===== config.mk =====
export PLATFORM = ihp-sg13g2
export DESIGN_NAME = ps2_scan_rx
export DESIGN_NICKNAME = d
export VERILOG_FILES = /design/src/rtl/ps2_scan_rx_pkg.sv /design/src/rtl/ps2_scan_rx_code_fifo.sv /design/src/rtl/ps2_scan_rx.sv
export SDC_FILE = /design/constraint.sdc
export NUM_CORES = 1
export LEC_CHECK = 0
export ABC_AREA = 1
export BUFFER_PORTS_ARGS = -buffer_cell sg13g2_buf_2
export CORE_MARGIN = 18
export CORE_UTILIZATION = 55
export CTS_CLUSTER_SIZE = 6
export DETAILED_ROUTE_END_ITERATION = 12
export PLACE_DENSITY = 0.75
export RECOVER_POWER = 50
export SLEW_MARGIN = 20
export SYNTH_ARGS = -nofsm -noshare
export SYNTH_HDL_FRONTEND = slang
export SYNTH_SLANG_ARGS = --single-unit

===== constraint.sdc =====
create_clock -name ck -period 3.6 [get_ports ck]
set_input_delay 0.54 -clock ck [delete_from_list [all_inputs] [get_ports ck]]
set_output_delay 0.54 -clock ck [all_outputs]
set_load 0.05 [all_outputs]

===== src/rtl/ps2_scan_rx_pkg.sv =====
// Shared definitions for the PS/2 scan-code receiver: prefix codes,
// frame length, receiver FSM states and the FIFO entry layout.
package ps2_pkg;

  localparam logic [7:0] PS2_EXT_PREFIX = 8'hE0;
  localparam logic [7:0] PS2_BRK_PREFIX = 8'hF0;
  localparam int         PS2_FRAME_BITS = 11;

  typedef enum logic [1:0] {
    IDLE,
    RECV,
    CHECK,
    PUSH
  } ps2_state_t;

  typedef struct packed {
    logic       ext;
    logic       brk;
    logic [7:0] code;
  } ps2_entry_t;

endpackage


===== src/rtl/ps2_scan_rx_code_fifo.sv =====
// Small synchronous FIFO holding decoded scan codes with their prefix flags.
// A push while full is accepted only when a pop happens in the same cycle.
module ps2_code_fifo
  import ps2_pkg::*;
#(
  parameter int FIFO_DEPTH = 8
) (
  input  logic                        ck,
  input  logic                        reset_n,
  input  logic                        push,
  input  ps2_entry_t                  push_data,
  input  logic                        pop,
  output ps2_entry_t                  head,
  output logic                        full,
  output logic [$clog2(FIFO_DEPTH):0] level
);

  localparam int AW = $clog2(FIFO_DEPTH);
  localparam logic [AW:0] FULL_LEVEL = (AW+1)'(FIFO_DEPTH);

  ps2_entry_t    mem [FIFO_DEPTH];
  logic [AW-1:0] wr_ptr_reg;
  logic [AW-1:0] rd_ptr_reg;
  logic [AW:0]   level_reg;
  logic          empty;
  logic          do_push;
  logic          do_pop;

  assign empty   = (level_reg == '0);
  assign full    = (level_reg == FULL_LEVEL);
  assign do_pop  = pop && !empty;
  assign do_push = push && (!full || do_pop);
  assign level   = level_reg;
  // Head is forced to zero while empty so the outputs read 0 after reset.
  assign head    = empty ? '0 : mem[rd_ptr_reg];

  // Storage write; contents need no reset because the level gates the head.
  always_ff @(posedge ck) begin
    if (do_push) begin
      mem[wr_ptr_reg] <= push_data;
    end
  end

  // Pointer and occupancy tracking; pointers wrap naturally at the power-of-two depth.
  always_ff @(posedge ck or negedge reset_n) begin
    if (!reset_n) begin
      wr_ptr_reg <= '0;
      rd_ptr_reg <= '0;
      level_reg  <= '0;
    end else begin
      if (do_push) wr_ptr_reg <= wr_ptr_reg + AW'(1);
      if (do_pop)  rd_ptr_reg <= rd_ptr_reg + AW'(1);
      case ({do_push, do_pop})
        2'b10:   level_reg <= level_reg + (AW+1)'(1);
        2'b01:   level_reg <= level_reg - (AW+1)'(1);
        default: level_reg <= level_reg;
      endcase
    end
  end

endmodule


===== src/rtl/ps2_scan_rx.sv =====
// PS/2 keyboard receiver: synchronises and filters the PS/2 lines, frames
// 11-bit words on filtered clock falling edges, folds E0/F0 prefixes into
// flags and queues decoded codes in a valid/ready FIFO.
// Optional feature macro: PS2_PARITY_CHECK_EN (enables odd-parity checking).
module ps2_scan_rx
  import ps2_pkg::*;
#(
  parameter int CLK_HZ     = 100_000_000,
  parameter int TIMEOUT_US = 200,
  parameter int FILTER_LEN = 4,
  parameter int FIFO_DEPTH = 8
) (
  input  logic                        ck,
  input  logic                        reset_n,
  input  logic                        ps2_clk,
  input  logic                        ps2_data,
  input  logic                        rd_ready,
  output logic                        rd_valid,
  output logic [7:0]                  rd_code,
  output logic                        rd_brk,
  output logic                        rd_ext,
  output logic [$clog2(FIFO_DEPTH):0] fifo_level,
  output logic                        frame_err,
  output logic                        timeout_err,
  output logic                        overflow
);

  localparam int TIMEOUT_CYC = CLK_HZ / 1_000_000 * TIMEOUT_US;
  localparam int TMO_W       = $clog2(TIMEOUT_CYC + 1);
  localparam int CNT_W       = $clog2(FILTER_LEN + 1);
  localparam int BC_W        = $clog2(PS2_FRAME_BITS + 1);

  logic [1:0] raw_line;
  logic [1:0] filt_line;
  assign raw_line = {ps2_data, ps2_clk};

  genvar gi;
  generate
    for (gi = 0; gi < 2; gi++) begin : g_line
      logic             meta_reg;
      logic             sync_reg;
      logic             filt_reg;
      logic [CNT_W-1:0] cnt_reg;

      // Two-flop synchroniser followed by a run-length filter: the filtered
      // value follows the input only after FILTER_LEN consecutive differing samples.
      always_ff @(posedge ck or negedge reset_n) begin
        if (!reset_n) begin
          meta_reg <= 1'b1;
          sync_reg <= 1'b1;
          filt_reg <= 1'b1;
          cnt_reg  <= '0;
        end else begin
          meta_reg <= raw_line[gi];
          sync_reg <= meta_reg;
          if (sync_reg == filt_reg) begin
            cnt_reg <= '0;
          end else if (cnt_reg == CNT_W'(FILTER_LEN - 1)) begin
            filt_reg <= sync_reg;
            cnt_reg  <= '0;
          end else begin
            cnt_reg <= cnt_reg + CNT_W'(1);
          end
        end
      end

      assign filt_line[gi] = filt_reg;
    end
  endgenerate

  logic filt_clk;
  logic filt_data;
  logic clk_prev_reg;
  logic bit_event;
  assign filt_clk  = filt_line[0];
  assign filt_data = filt_line[1];
  assign bit_event = clk_prev_reg && !filt_clk;

  ps2_state_t                state_reg, state_next;
  logic [PS2_FRAME_BITS-1:0] shift_reg, shift_next;
  logic [BC_W-1:0]           count_reg, count_next;
  logic [TMO_W-1:0]          tmo_reg, tmo_next;
  logic                      ext_reg, ext_next;
  logic                      brk_reg, brk_next;
  logic                      frame_err_reg, frame_err_next;
  logic                      timeout_err_reg, timeout_err_next;
  logic                      overflow_reg;
  logic                      push_req;
  logic                      parity_ok;
  logic [7:0]                code;

  // Frame layout after 11 LSB-first shifts: [0] start, [8:1] code, [9] parity, [10] stop.
  assign code = shift_reg[8:1];

`ifdef PS2_PARITY_CHECK_EN
  assign parity_ok = ^shift_reg[9:1];
`else
  logic unused_parity;
  assign parity_ok     = 1'b1;
  assign unused_parity = shift_reg[9];
`endif

  // Filtered clock history for falling-edge detection.
  always_ff @(posedge ck or negedge reset_n) begin
    if (!reset_n) clk_prev_reg <= 1'b1;
    else          clk_prev_reg <= filt_clk;
  end

  // Receiver state and datapath registers.
  always_ff @(posedge ck or negedge reset_n) begin
    if (!reset_n) begin
      state_reg       <= IDLE;
      shift_reg       <= '0;
      count_reg       <= '0;
      tmo_reg         <= '0;
      ext_reg         <= 1'b0;
      brk_reg         <= 1'b0;
      frame_err_reg   <= 1'b0;
      timeout_err_reg <= 1'b0;
    end else begin
      state_reg       <= state_next;
      shift_reg       <= shift_next;
      count_reg       <= count_next;
      tmo_reg         <= tmo_next;
      ext_reg         <= ext_next;
      brk_reg         <= brk_next;
      frame_err_reg   <= frame_err_next;
      timeout_err_reg <= timeout_err_next;
    end
  end

  // Next-state logic: framing, inter-bit timeout, frame checks and prefix folding.
  always_comb begin
    state_next       = state_reg;
    shift_next       = shift_reg;
    count_next       = count_reg;
    tmo_next         = '0;
    ext_next         = ext_reg;
    brk_next         = brk_reg;
    frame_err_next   = 1'b0;
    timeout_err_next = 1'b0;
    push_req         = 1'b0;
    case (state_reg)
      IDLE: begin
        if (bit_event && !filt_data) begin
          shift_next = {1'b0, shift_reg[PS2_FRAME_BITS-1:1]};
          count_next = BC_W'(1);
          state_next = RECV;
        end
      end
      RECV: begin
        if (bit_event) begin
          shift_next = {filt_data, shift_reg[PS2_FRAME_BITS-1:1]};
          count_next = count_reg + BC_W'(1);
          if (count_reg == BC_W'(PS2_FRAME_BITS - 1)) state_next = CHECK;
        end else if (tmo_reg == TMO_W'(TIMEOUT_CYC)) begin
          timeout_err_next = 1'b1;
          ext_next         = 1'b0;
          brk_next         = 1'b0;
          state_next       = IDLE;
        end else begin
          tmo_next = tmo_reg + TMO_W'(1);
        end
      end
      CHECK: begin
        if (shift_reg[0] || !shift_reg[PS2_FRAME_BITS-1] || !parity_ok) begin
          frame_err_next = 1'b1;
          ext_next       = 1'b0;
          brk_next       = 1'b0;
          state_next     = IDLE;
        end else if (code == PS2_EXT_PREFIX) begin
          ext_next   = 1'b1;
          state_next = IDLE;
        end else if (code == PS2_BRK_PREFIX) begin
          brk_next   = 1'b1;
          state_next = IDLE;
        end else begin
          state_next = PUSH;
        end
      end
      PUSH: begin
        push_req   = 1'b1;
        ext_next   = 1'b0;
        brk_next   = 1'b0;
        state_next = IDLE;
      end
      default: state_next = IDLE;
    endcase
  end

  ps2_entry_t push_entry;
  ps2_entry_t head;
  logic       fifo_full;
  logic       pop;

  assign push_entry.ext  = ext_reg;
  assign push_entry.brk  = brk_reg;
  assign push_entry.code = code;
  assign pop             = rd_valid && rd_ready;

  ps2_code_fifo #(
    .FIFO_DEPTH(FIFO_DEPTH)
  ) u_fifo (
    .ck        (ck),
    .reset_n   (reset_n),
    .push      (push_req),
    .push_data (push_entry),
    .pop       (pop),
    .head      (head),
    .full      (fifo_full),
    .level     (fifo_level)
  );

  // Sticky overflow: a code was dropped because the FIFO was full with no pop.
  always_ff @(posedge ck or negedge reset_n) begin
    if (!reset_n)                            overflow_reg <= 1'b0;
    else if (push_req && fifo_full && !pop)  overflow_reg <= 1'b1;
  end

  assign rd_valid    = (fifo_level != '0);
  assign rd_code     = head.code;
  assign rd_brk      = head.brk;
  assign rd_ext      = head.ext;
  assign frame_err   = frame_err_reg;
  assign timeout_err = timeout_err_reg;
  assign overflow    = overflow_reg;

endmodule


==> metrics list, run 1 <==
* Run status: finished with violations
- Violations in the final reports: max-fanout violations
* Count of endpoints failing hold in the final timing report: 0
- Dividing the detail-routed wire length by the instance count gives between 20 and 25 um.
- Vias in the first global route: between 5000 and 6000
* Antenna diode count: 0
* Yosys warnings: 1
- Crit. End Element: output port
* Nets@finish: 869
- Grouping stages by cell kind, the critical path spends the most delay in buffers and inverters.
- Fillcell total: around 960
- Classification of the worst setup path: flop to output port
* Critical path arrival: around 1.7 ns
- The worst pin sits at a relative slew slack of 0.870.
* Worst supply voltage drop on vdd: approximately 4600 uV
- For this configuration, the core starts out at a cell density of 0.570.
- The worst hold path terminates at g_line[1].sync_reg.
* Reg2reg end: u_fifo.mem[3][5]
* Worst path slowest cell: dfrbpq_1
- Max-fanout violation count: 1
- Tap Count: 0
- Total I/O pin count: 23
* Part of the cycle the worst path needs: 0.621
- The clock net in this run drives a total of between 100 and 150 sinks.
- Leaving out fill and tap cells, the most frequent cell in the layout is dfrbpq_1.
* Part of the Yosys area used for sequential elements: 0.598
- Slew @ Worst Pin: 0.326 ns
* Remaining global-route overflow: 0
- Pin count of the biggest net entering global routing: 17
- Via count of the routed design: around 5000
* Initial antenna violation count: 0
- Input and output buffers added on the ports amount to 22.
- Pre-antenna DRT Iters: 4
- Setup repair after global routing missed its margin: false
- Startpoint types: flop
- Area of the placeable core: between 0.02 and 0.025 mm2
* FF+latch count, synth: 140
* Overall power of the completed layout: 5470 uW
- Measured in cells, the most critical reg-to-reg path has a length of 9.
- The synthesized design spends more area on one cell type than any other, namely dfrbpq_1.
- Number of stages on the worst setup path: 8
- Power per standard cell area: roughly 390 mW/mm2
- Derived from the worst setup path, the maximum achievable clock frequency is approximately 450 MHz.
- Full die area: between 0.03 and 0.04 mm2
* Layout area overhead: 21.5%
- Switching part of the total: 0.259
- Critical path cell sequence: buf_1 > inv_1 > buf_1 > nand2b_1 > nand3_1 > nand3_1 > and3_1 > buf_2
- Routability-driven placement finished with a final weighted congestion of 0.462.
* Cell Rows: 37
* Final worst path period need: 2.23 ns
- Proportion of layout cells with a drive suffix above 1: 0.0801
* Skew-Pair Late Insertion Delay: around 0.36 ns
* Final core utilization: 0.692
- CTS built an H-tree with a depth of 5.
* Register clock-pin slew on the reported worst setup and hold paths: 0.03 ns
- Flop pwr share: 0.455
- In this run, post-CTS repair resized a total of 0 instances.
- Flip-flop count of the largest register after layout: 80
- Relative contribution of the clock network to total power: 0.344
* Worst Hold Class: flop to flop
* Buffers and inverters on the worst path: 4
- In this run, distinct cell masters in the synthesized netlist total 25.
- CTS tree: done
* Setup clock skew after layout: slightly above 0.006 ns
* R2R Path Start: u_fifo.level[0]
- Post-DRT Antenna Nets: 0
* # setup viols final: 0
- The detailed router finished its first iteration with about 310 violations.
* Hold Path Depth: 0
* Main area contributors after synthesis: dfrbpq_1 60%, nand2_1 7.9%, o21ai_1 7.7%
* Critical Path Max Stage Delay: roughly 0.23 ns
- Buffers added to address setup during post-CTS repair amount to 0.
- Die Span Y: around 180 um
- Remaining routing DRC violations: 0
- Int Pwr: roughly 4000 uW
- CTS hold repair buffers: 0
* Wire length of the first global-routing pass: roughly 31000 um
- In the layout the commonest cells are 140 x dfrbpq_1, 125 x nand2_1, 98 x o21ai_1, 80 x tiehi, 70 x inv_1.
- Dividing the synthesized area by the synthesized cell count gives around 17 um2.
- For this design the static power due to leakage is 0.472 uW.
- Combined global-route utilization of all metal layers: 0.0811
* Mapped Cells: between 600 and 700
- Final HPWL from detailed placement: 13900 um
- Combined area of all synthesized cells: roughly 0.011 mm2
* Hold Crit Start: g_line[1].meta_reg
* Vias per cell: approximately 5.7
- Biggest fanout along the worst timing path: 8
* Setup_tns: 0 ns
* Reported net switching power: roughly 1400 uW
* Number of buffers between clock root and the deepest sink: 3
* Overall routed net length: 19300 um
- For the worst setup path, the data required time is approximately 3.1 ns.
* Max Cap Viol: 0
- CTS buffer count: 49
- Die boundary width: roughly 180 um
- The count of final max-slew check failures is 0.
- Clk Tree Root Cell: buf_8
- Combinational cell fraction of total power: 0.201
* R2R setup slack: 1.82 ns
- Of the post-synthesis cell area, the dominant cell type holds 0.598.
[worst max-delay path by stage]
stage,to,from
6_report,rd_code[7],u_fifo.rd_ptr_reg[0]
3_3_place_gp,u_fifo.mem[5][3],rd_ready
3_5_place_dp,u_fifo.mem[3][7],rd_ready
2_1_floorplan,rd_code[0],u_fifo.level[0]
4_1_cts,rd_code[7],u_fifo.rd_ptr_reg[0]
5_1_grt,rd_code[7],u_fifo.rd_ptr_reg[0]
[power by group through the flow]
stage	Clock (uW)	Combinational, uW	Sequential (uW)
floorplan	0	759	2510
detailed placement	0	1100	2500
global route	1970	1230	2500
CTS	1900	1120	2490
global placement	0	1080	2490
finish	1880	1100	2490
[cell type report]
| class | instances | area (um2) | area share |
|---|---|---|---|
| Sequential cell | 140 | 6860 | 0.492 |
| Multi-Input combinational cell | 458 | 4030 | 0.289 |
| Clock buffer | 49 | 1500 | 0.108 |
| Tie cell | 80 | 581 | 0.0417 |
| Timing Repair Buffer | 76 | 577 | 0.0414 |
| Inverter | 59 | 323 | 0.0232 |
| Clock inverter | 12 | 65.3 | 0.00469 |
[synth_stat cells, drive strengths merged]
master  instances
o21ai          98
and3           12
xnor2           8
nor2b           9
a22oi          13
tiehi           1
nand3b          1
buf            34
nor2           40
nand2b         44
xor2            2
nor3           20
nand2         128
nand4           3
mux2            1
inv            59
dfrbpq        140
nor4            4
a21oi          22
nand3          53
[cell families after synthesis]
kind of cell	share of synthesized area
multiplexers	0.00158
XOR/XNOR	0.0127
AND/OR/NAND/NOR	0.230
AO/OA/AOI/OAI	0.107
flip-flops	0.598
other	0.000633
buffers and inverters	0.0500
[through the flow]
step	worst slack, ns	cell area [um2]	std cells	hold slack, ns
finish	1.37	13900	874	0.193
global route	1.18	13900	874	0.197
CTS	1.30	14000	874	0.195
detailed placement	1.67	12400	813	0.190
global placement	1.73	12400	813	0.187
floorplan	1.88	12000	771	0.184
[routing by layer]
layer / track usage / vias to the layer above / wire length (um)
Metal1: - / 2661 / -
Metal2: 0.207 / 2216 / 10400
Metal3: 0.126 / 118 / 8230
Metal4: 0.000410 / 0 / 613
Metal5: 0 / - / 0
No activity file was read; power rests on OpenSTA's default activity.
==> inputs of run 2 (changes only) <==
--- a/config.mk
+++ b/config.mk
@@ -5,7 +5,7 @@
 export SDC_FILE = /design/constraint.sdc
 export NUM_CORES = 1
 export LEC_CHECK = 0
-export ABC_AREA = 1
+export ABC_AREA = 0
 export BUFFER_PORTS_ARGS = -buffer_cell sg13g2_buf_2
 export CORE_MARGIN = 18
 export CORE_UTILIZATION = 55
==> constraint.sdc (replaced) <==
create_clock -name ck -period 2.3 [get_ports ck]
set_input_delay 0.345 -clock ck [delete_from_list [all_inputs] [get_ports ck]]
set_output_delay 0.345 -clock ck [all_outputs]
set_load 0.05 [all_outputs]
==> run 2 against run 1 <==
The flow still finishes with violations (max-fanout violations). Routed wire length down 8.7%. Sequential power up 72%. Cell count down 23%. Sequential share of layout area fell by 0.18 points. Setup slack got worse by 1.1 ns. Synthesized cell count fell by 26%. Critical endpoint is now rd_code[2]. Largest cell class unchanged. Highest routed layer unchanged.
==> metrics list, run 2 <==
* Run status: finished with violations
* Violations in the final reports: max-fanout violations
- For this run, the number of Yosys warnings is 1.
- Metal3 Resource Use GR: 0.119
- Synthesis inferred between 100 and 150 register bits.
* Cell Rows: 38
* Fillcell total: roughly 940
- After detailed placement, the total cell area comes to ~0.012 mm2.
- Reported leakage power: approximately 0.54 uW
* Classification of the worst setup path: flop to output port
* Metal4 layer usage reported by global route: 0
* Worst supply voltage drop on vdd: 7420 uV
* # resized after CTS: 0
- Synthesis handed over a netlist of about 500 instances.
* Top library cells by usage in the layout, fill and taps aside: 140 x dfrbpq_1, 92 x mux2_1, 80 x tiehi, 44 x buf_1, 37 x nor2_1
* Buffers and inverters on the worst path: 3
- Flop pwr share: 0.475
- Worst path slowest cell: dfrbpq_1
- # setup viols final: 0
* Setup_tns: 0 ns
* CTS hold repair buffers: 0
* Distinct cells, synth: 33
- Metal2 Usage GRT: 0.189
- Area leader, netlist: dfrbpq_1
- Final worst path period need: 1.99 ns
* Antenna diode count: 0
- Across the routed clock network, the largest skew measured is 0.00552 ns.
- The number of cells on the worst reg-to-reg path is 6.
- Die boundary width: around 180 um
- Setup repair after global routing left no endpoint under its margin.
* Top-count cell post-synth: dfrbpq_1
* Hold Path Depth: 2
* Crit path max-delay family: buffers and inverters
- Among all flip-flop cells after synthesis, the most frequent one is dfrbpq_1.
* Skew-Pair Late Insertion Delay: between 0.3 and 0.4 ns
- The layer flagged by global routing as most heavily used is Metal2.
* Tap Count: 0
- Worst EP required: slightly below 2 ns
- Proportion of layout cells with a drive suffix above 1: 0.109
* Drt wl/cell: roughly 26 um
- Initial antenna violation count: 0
* Main area contributors after synthesis: dfrbpq_1 58%, mux2_1 14%, mux4_1 6.4%
- The tree is rooted in a buf_8.
* Worst Hold Class: primary input to flop
- STA classifies the critical path startpoint as a flop.
* Count of endpoints failing hold in the final timing report: 0
- The count of final max-slew check failures is 0.
- Die Span Y: 183 um
- Pre-antenna DRT Iters: 4
- The worst register-to-register path ends at u_fifo.mem[5][8].
- In this run the power density over the cells is ~650 mW/mm2.
- Fmax: ~500 MHz
- Area of the placeable core: around 0.021 mm2
- Counting stages on the worst path, the most repeated cell is buf_2.
* Final standard cell area without fillers: roughly 0.014 mm2
- Number of levels the H-tree was split into: 5
* Part of the Yosys area used for sequential elements: 0.579
- Biggest fanout along the worst timing path: 8
- Max Cap Viol: 0
- For flop-to-flop paths, the worst setup slack is 0.58 ns.
- The register with the most flip-flops in the layout has 80 of them.
* Combined global-route utilization of all metal layers: 0.0750
* Pin count of the biggest net entering global routing: 17
* Max-fanout violation count: 1
- Summed over all layers, the routed wires come to 17600 um.
- Switching part of the total: 0.222
- In this run, the number of DRC markers left after iteration 0 of detailed routing was between 200 and 250.
- After synthesis the cells add up to approximately 0.012 mm2.
- Area share of the largest cell type after synthesis: 0.579
- Counting the buffers created by CTS gives 49.
- TritonCTS built the clock tree.
- R2R Path Start: state_reg[1]
- Remaining routing DRC violations: 0
- Final weighted congestion in routability-driven placement: roughly 0.46
- The area growth from synthesis to layout is 18.1%.
- Critical path cell sequence: buf_2 > buf_1 > mux4_1 > nand2_1 > a21oi_1 > buf_2
- Reported net switching power: around 2000 uW
- Slew @ Worst Pin: 0.428 ns
- The first global-routing pass estimated roughly 29000 um of wire.
- For this run, the slowest stage of the critical path takes just over 0.3 ns.
- In this run the tightest slew margin relative to its limit is 0.829.
- The final layout contains 672 nets.
* Critical path arrival: 1.65 ns
* Port Buf Inserts: 22
* Final HPWL from detailed placement: about 13000 um
- In the finished design, the share of the clock period the worst path needs comes to 0.865.
- In the final layout, the multi-input gates occupy between 0.004 and 0.005 mm2.
- Most common library cell in the layout ignoring fill and taps: dfrbpq_1
* Most common library cells after synthesis: 140 x dfrbpq_1, 92 x mux2_1, 37 x nor2_1
* Effective utilization at floorplan: 0.563
- Post-DRT Antenna Nets: 0
* Area of all sequential standard cells: slightly below 0.007 mm2
- Via count of the routed design: between 4000 and 5000
* Clock sink count: between 100 and 150
* Average cell area after synthesis: 23.1 um2
* Capture point of the critical path: rd_code[2]
* Combinational cell fraction of total power: 0.200
- The number of global-route vias before repair was between 4000 and 5000.
* Post-CTS repair timing setup buffer count: 0
* Crit. End Element: output port
- After clock tree synthesis, the clock-pin slew on the worst setup and hold paths is about 0.020 ns.
- Counting buffers and inverters, the worst setup path is 6 cells deep.
* Full die area: 0.0334 mm2
* Vias per cell: approximately 6
* Source of the critical timing path: u_fifo.rd_ptr_reg[0]
- Of the total power, the clock network draws 0.325.
* Remaining global-route overflow: 0
- Int Pwr: approximately 7000 uW
* Number of buffers between clock root and the deepest sink: 3
- Total I/O pin count: 23
==> run 2: changes by cell type after synthesis, sizes merged, moves of 20 or more <==
| cell | previous run | this run |
|---|---|---|
| mux4 | 0 | 20 |
| nand3 | 53 | 15 |
| inv | 59 | 13 |
| nand2 | 128 | 32 |
| mux2 | 1 | 92 |
| o21ai | 98 | 9 |
| nand2b | 44 | 19 |
==> run 2: cells by family after synthesis <==
logic type,count (synthesis),share of synthesized area
flip-flops,140,0.579
XOR/XNOR,26,0.0319
AND/OR/NAND/NOR,147,0.109
AO/OA/AOI/OAI,33,0.0268
other,1,0.000613
multiplexers,112,0.205
buffers and inverters,53,0.0476
==> run 2: worst min-delay path by stage <==
| stage | startpoint | slack [ns] | end |
|---|---|---|---|
| 6_report | ps2_data | 0.08 | g_line[1].meta_reg |
| 4_1_cts | ps2_data | 0.06 | g_line[1].meta_reg |
| 5_1_grt | ps2_data | 0.05 | g_line[1].meta_reg |
| 3_3_place_gp | g_line[1].meta_reg | 0.19 | g_line[1].sync_reg |
| 2_1_floorplan | g_line[0].meta_reg | 0.18 | g_line[0].sync_reg |
| 3_5_place_dp | g_line[1].meta_reg | 0.18 | g_line[1].sync_reg |
==> run 2: layout make-up <==
type,count,area share
tie,80,0.0415
timing repair buffer,65,0.0368
clock buffer,49,0.108
clock inverter,12,0.00467
multi-input combinational,318,0.314
sequential,140,0.490
inverter,13,0.00506
==> run 2: through the flow <==
step / hold slack [ns] / power, uW / utilization / worst slack (ns) / instances
after floorplan: 0.184 / 5800 / - / 0.858 / 591
after global placement: 0.185 / 6070 / 0.592 / 0.627 / 616
after detailed placement: 0.184 / 6140 / 0.592 / 0.622 / 616
after CTS: 0.0616 / 9080 / 0.667 / 0.299 / 677
after global routing: 0.0523 / 9390 / 0.665 / 0.225 / 677
final: 0.0828 / 9030 / 0.665 / 0.310 / 677
==> run 2: metal layers <==
metal	routed length, um	vias up
Metal1	-	2146
Metal2	9710	1866
Metal5	0	-
Metal3	7570	58
Metal4	326	0
==> run 2: power groups by stage <==
stage                     Combinational [uW]  Clock (uW)  Sequential, uW
after floorplan                         1610           0            4190
after global placement                  1770           0            4300
after detailed placement                1820           0            4320
after CTS                               1830        2960            4290
after global routing                    1970        3090            4340
final                                   1810        2930            4290
